<file path="config.mk">
export PLATFORM = ihp-sg13g2
export DESIGN_NAME = ser4_tx
export DESIGN_NICKNAME = d
export VERILOG_FILES = /design/src/rtl/ser4_tx.sv
export SDC_FILE = /design/constraint.sdc
export NUM_CORES = 1
export LEC_CHECK = 0
export BUFFER_PORTS_ARGS = -buffer_cell sg13g2_buf_2
export CORE_MARGIN = 17
export CORE_UTILIZATION = 45
export CTS_CLUSTER_DIAMETER = 50
export CTS_CLUSTER_SIZE = 6
export DETAILED_ROUTE_END_ITERATION = 12
export PLACE_DENSITY = 0.7
export SLEW_MARGIN = 20
export SYNTH_ARGS = -nofsm -noshare
export SYNTH_HDL_FRONTEND = slang
export SYNTH_SLANG_ARGS = --single-unit
</file>
<file path="constraint.sdc">
create_clock -name clock -period 1.3 [get_ports clock]
set_input_delay 0.39 -clock clock [delete_from_list [all_inputs] [get_ports clock]]
set_output_delay 0.39 -clock clock [all_outputs]
set_load 0.005 [all_outputs]
</file>
<file path="src/rtl/ser4_tx.sv">
// 4:1 transmit serializer: streams 4-beat words, fill words and a bit-slip training sequence onto WIDTH lanes.
// Optional build macro SER4_IDLE_PAT_EN: fill words carry IDLE_PAT on every lane instead of zeros.
module ser4_tx #(
    parameter int          WIDTH       = 2,
    parameter int          TRAIN_WORDS = 16,
    parameter logic [3:0]  TRAIN_PAT   = 4'b0011,
    parameter logic [3:0]  IDLE_PAT    = 4'b0000
) (
    input  logic                 clock,
    input  logic                 reset,
    input  logic                 calib_i,
    input  logic                 valid_i,
    output logic                 ready_o,
    input  logic [4*WIDTH-1:0]   data_i,
    output logic [WIDTH-1:0]     q_o,
    output logic                 frame_o,
    output logic                 train_o,
    output logic                 train_done_o
);
    typedef enum logic [1:0] {IDLE, DATA, TRAIN} state_t;

    // Replicates a 4-bit per-beat pattern across all lanes, bit k on beat k.
    function automatic logic [4*WIDTH-1:0] pat_word(input logic [3:0] p);
        logic [4*WIDTH-1:0] w;
        w = '0;
        for (int k = 0; k < 4; k++) begin
            w[k*WIDTH +: WIDTH] = {WIDTH{p[k]}};
        end
        return w;
    endfunction

    localparam logic [4*WIDTH-1:0] TRAIN_WORD = pat_word(TRAIN_PAT);
`ifdef SER4_IDLE_PAT_EN
    localparam logic [4*WIDTH-1:0] FILL_WORD = pat_word(IDLE_PAT);
`else
    // IDLE_PAT is masked off so the fill word is all zeros in this build.
    localparam logic [4*WIDTH-1:0] FILL_WORD = pat_word(IDLE_PAT & 4'b0000);
`endif

    state_t             state_q, state_d;
    logic [1:0]         beat_q, beat_d;
    logic               pend_q, pend_d;
    logic [7:0]         cnt_q, cnt_d;
    logic [4*WIDTH-1:0] sh_q, sh_d;
    logic [WIDTH-1:0]   q_q, q_d;
    logic               frame_q, train_q;

    logic boundary, train_req, last_train, xfer;

    assign boundary   = (beat_q == 2'd3);
    assign train_req  = pend_q | calib_i;
    assign last_train = (state_q == TRAIN) && (cnt_q == 8'd1);
    // The final training boundary may accept data so the stream continues without a gap.
    assign ready_o    = boundary & ((state_q != TRAIN) | last_train) & ~pend_q & ~calib_i & ~reset;
    assign xfer       = valid_i & ready_o;
    assign train_done_o = boundary & last_train & ~train_req & ~reset;

    always_comb begin
        state_d = state_q;
        cnt_d   = cnt_q;
        pend_d  = pend_q | calib_i;
        beat_d  = beat_q + 2'd1;
        sh_d    = sh_q >> WIDTH;
        if (boundary) begin
            if (train_req) begin
                state_d = TRAIN;
                cnt_d   = 8'(TRAIN_WORDS);
                pend_d  = 1'b0;
                sh_d    = TRAIN_WORD;
            end else if ((state_q == TRAIN) && !last_train) begin
                cnt_d = cnt_q - 8'd1;
                sh_d  = TRAIN_WORD;
            end else if (xfer) begin
                state_d = DATA;
                cnt_d   = 8'd0;
                sh_d    = data_i;
            end else begin
                state_d = IDLE;
                cnt_d   = 8'd0;
                sh_d    = FILL_WORD;
            end
        end
        q_d = sh_d[WIDTH-1:0];
    end

    always_ff @(posedge clock) begin
        if (reset) begin
            state_q <= IDLE;
            beat_q  <= 2'd3;
            pend_q  <= 1'b0;
            cnt_q   <= 8'd0;
            sh_q    <= '0;
            q_q     <= '0;
            frame_q <= 1'b0;
            train_q <= 1'b0;
        end else begin
            state_q <= state_d;
            beat_q  <= beat_d;
            pend_q  <= pend_d;
            cnt_q   <= cnt_d;
            sh_q    <= sh_d;
            q_q     <= q_d;
            frame_q <= boundary;
            train_q <= (state_d == TRAIN);
        end
    end

    assign q_o     = q_q;
    assign frame_o = frame_q;
    assign train_o = train_q;
endmodule
</file>
==> metrics <==
Metal4 Wirelength=47 um; actual slew at the worst max-slew pin=0.273 ns; RSZ-0062 raised after global routing=yes; Seq/Total Area, Yosys=59.5%; Sink Count=23; Post-Layout Cell Count=157; Synth Area per Inst=18.6 um2; GRT Total Usage=4.80%; max-slew violations=0; most common library cells after synthesis=23 x dfrbpq_1, 12 x nor2_1, 8 x nand2_1, 7 x o21ai_1; Routed Wire Length=2.82 mm; Ys Warns=1; Post-Synthesis Cells=about 100; hold_ws=~0.32 ns; violated checks=negative setup slack; top-area cell type share of the netlist area=approximately three fifths; Final Hold Fails=0; Row Count=16; Metal3 WL=1.11 mm; share of layout cells above drive strength 1=a little under a fifth; total CTS buffers=5; Reg2Reg Setup Slack=0.14 ns; first-pass GRT wire length=about 5.0 mm; Clock Skew=a little under 0.005 ns; worst setup path endpoint=ready_o; HPWL Detailed=roughly 2.2 mm; Final Setup Violations=2; width of the die=98.9 um; filler instances=215; top cells by area, synth=dfrbpq_1 59%, nor2_1 4.6%, and3_1 4.0%; htree depth=2; antenna-violating nets left=0; Req. time, crit path=0.91 ns; RR Startpoint=cnt_q[1]; crit path from=cnt_q[1]; Min-Delay Path Class=reg -> reg; post-synth design cell area=1890 um2; Initial Util=48.7%; multi-input combinational cell area=699 um2; clock insertion delay at the later pin of the skew report=0.19 ns; Reg clk slew, reported paths=0.06 ns; P per Cell Area=approximately 620 nW/um2; Setup crit end kind=primary output; slew margin rel.=about nine tenths; FF-to-FF End=sh_q[7]; final worst slack=-0.144 ns; placed cells=148; Main synth FF type=dfrbpq_1; cell taking the most area after synthesis=dfrbpq_1; initial drt markers=36; worst r2r path cells=6; synth unique cells=23; Yosys reg bits=23; largest net degree at the start of global routing=8; die area=9780 um2; vias in the first global route=879; Max Clock Freq=0.693 GHz; register area=1130 um2; DRT Pass-1 Iters=3; nature of the critical path startpoint=flip-flop; n_taps=0; die span in y=98.9 um; GPL Wtd Cong=between 0.4 and 0.5; DRC viols=0; Arr. time, crit path=1.05 ns; Final nets=170; vias after detailed routing=slightly below 800; routed vias/inst=~5.0; # IOs=18; Max VDD drop=6.92 mV; count leader, synth=dfrbpq_1; Root Buffer=buf_2; CTS tree=built; status=complete, but fails checks; CP Class=reg -> out; Tmin final=1.44 ns; wl on Metal2=1.66 mm; max-fanout violation count=0; hold_buf cts=0; Area Overhead vs Synth=22.9%; routed wire length per instance=around 18 um; Ant. Diodes=0; Core Box Area=between 3000 and 4000 um2; initial antenna violation count=0; critical path peak fanout=3; Remaining Overflow, GRT=0; clk buf depth=2; Leak=107 nW; Tcrit/Tclk final=111%; Max-cap violations=0; Port Buffers=17
==> per-stage QoR <==
step	utilization, %	worst slack, ns	total power [W]	TNS (ns)	cell area (um2)
finish	59.8	-0.144	0.00145	-0.277	2330
floorplan	-	0.00967	0.00119	0	2050
CTS	59.7	-0.192	0.00146	-0.383	2320
global placement	57.7	0.0152	0.00124	0	2240
global route	59.8	-0.251	0.00152	-0.497	2330
detailed placement	57.7	-0.00636	0.00124	-0.00636	2240
==> report_power, final <==
part / switching, W / internal [W]
Clock: 0.000137 / 0.0000792
Combinational: 0.000101 / 0.0000892
Sequential: 0.0000193 / 0.00103
==> state kept, by name, summed over array words and instances (netlist names) <==
| signal | count |
|---|---|
| cnt_q | 8 |
| sh_q | 8 |
| state_q | 2 |
| train_o | 1 |
| frame_o | 1 |
| pend_q | 1 |
| beat_q | 2 |
==> worst min-delay path by stage <==
stage | cells past startpoint | to | startpoint
final | 1 | beat_q[0] | beat_q[0]
after global routing | 2 | sh_q[7] | data_i[7]
after CTS | 1 | beat_q[0] | beat_q[0]
after detailed placement | 1 | beat_q[0] | beat_q[0]
after global placement | 1 | beat_q[0] | beat_q[0]
after floorplan | 1 | beat_q[0] | beat_q[0]
==> cells in the final DEF (no fill, tap or decap), types with 4 or more instances in the layout <==
cell,n
nor3_1,5
nor2_1,11
buf_1,13
dfrbpq_1,21
a21oi_1,6
tiehi,23
and3_1,6
buf_2,25
o21ai_1,7
nor2b_1,4
and2_1,4
nand2_1,8
==> worst max-delay path: stages, from the launching register on <==
cell and delay, ns:
dfrbpq_1 0.19, or4_1 0.22, or4_1 0.21, a21oi_2 0.08, and2_1 0.10, buf_2 0.07
==> repair_timing <==
action | CTS | global route
setup endpoints to repair | 2 | 8
gates resized for setup | 2 | 3
pin swaps | 2 | 1
setup buffers | 3 | 0
==> cell type report <==
type / instances / area share, %
Sequential cell: 23 / 48.6
Multi-Input combinational cell: 71 / 30.0
Timing Repair Buffer: 33 / 11.8
Tie cell: 23 / 7.17
Clock buffer: 5 / 1.95
Clock inverter: 1 / 0.234
Inverter: 1 / 0.234
==> metal layers <==
metal / share of wire [%] / global-route usage, % / up-vias
Metal1: - / - / 453
Metal2: 59 / 12.7 / 324
Metal3: 39 / 7.01 / 7
Metal4: 1.7 / 0.256 / 0
Metal5: 0 / 0 / -
==> cells by family after synthesis <==
logic type / synth area share (%)
other: 0.383
buffers and inverters: 3.45
XOR/XNOR: 3.07
AO/OA/AOI/OAI: 9.58
AND/OR/NAND/NOR: 24.0
flip-flops: 59.5
Note: power is estimated with default switching activity, not from simulation.
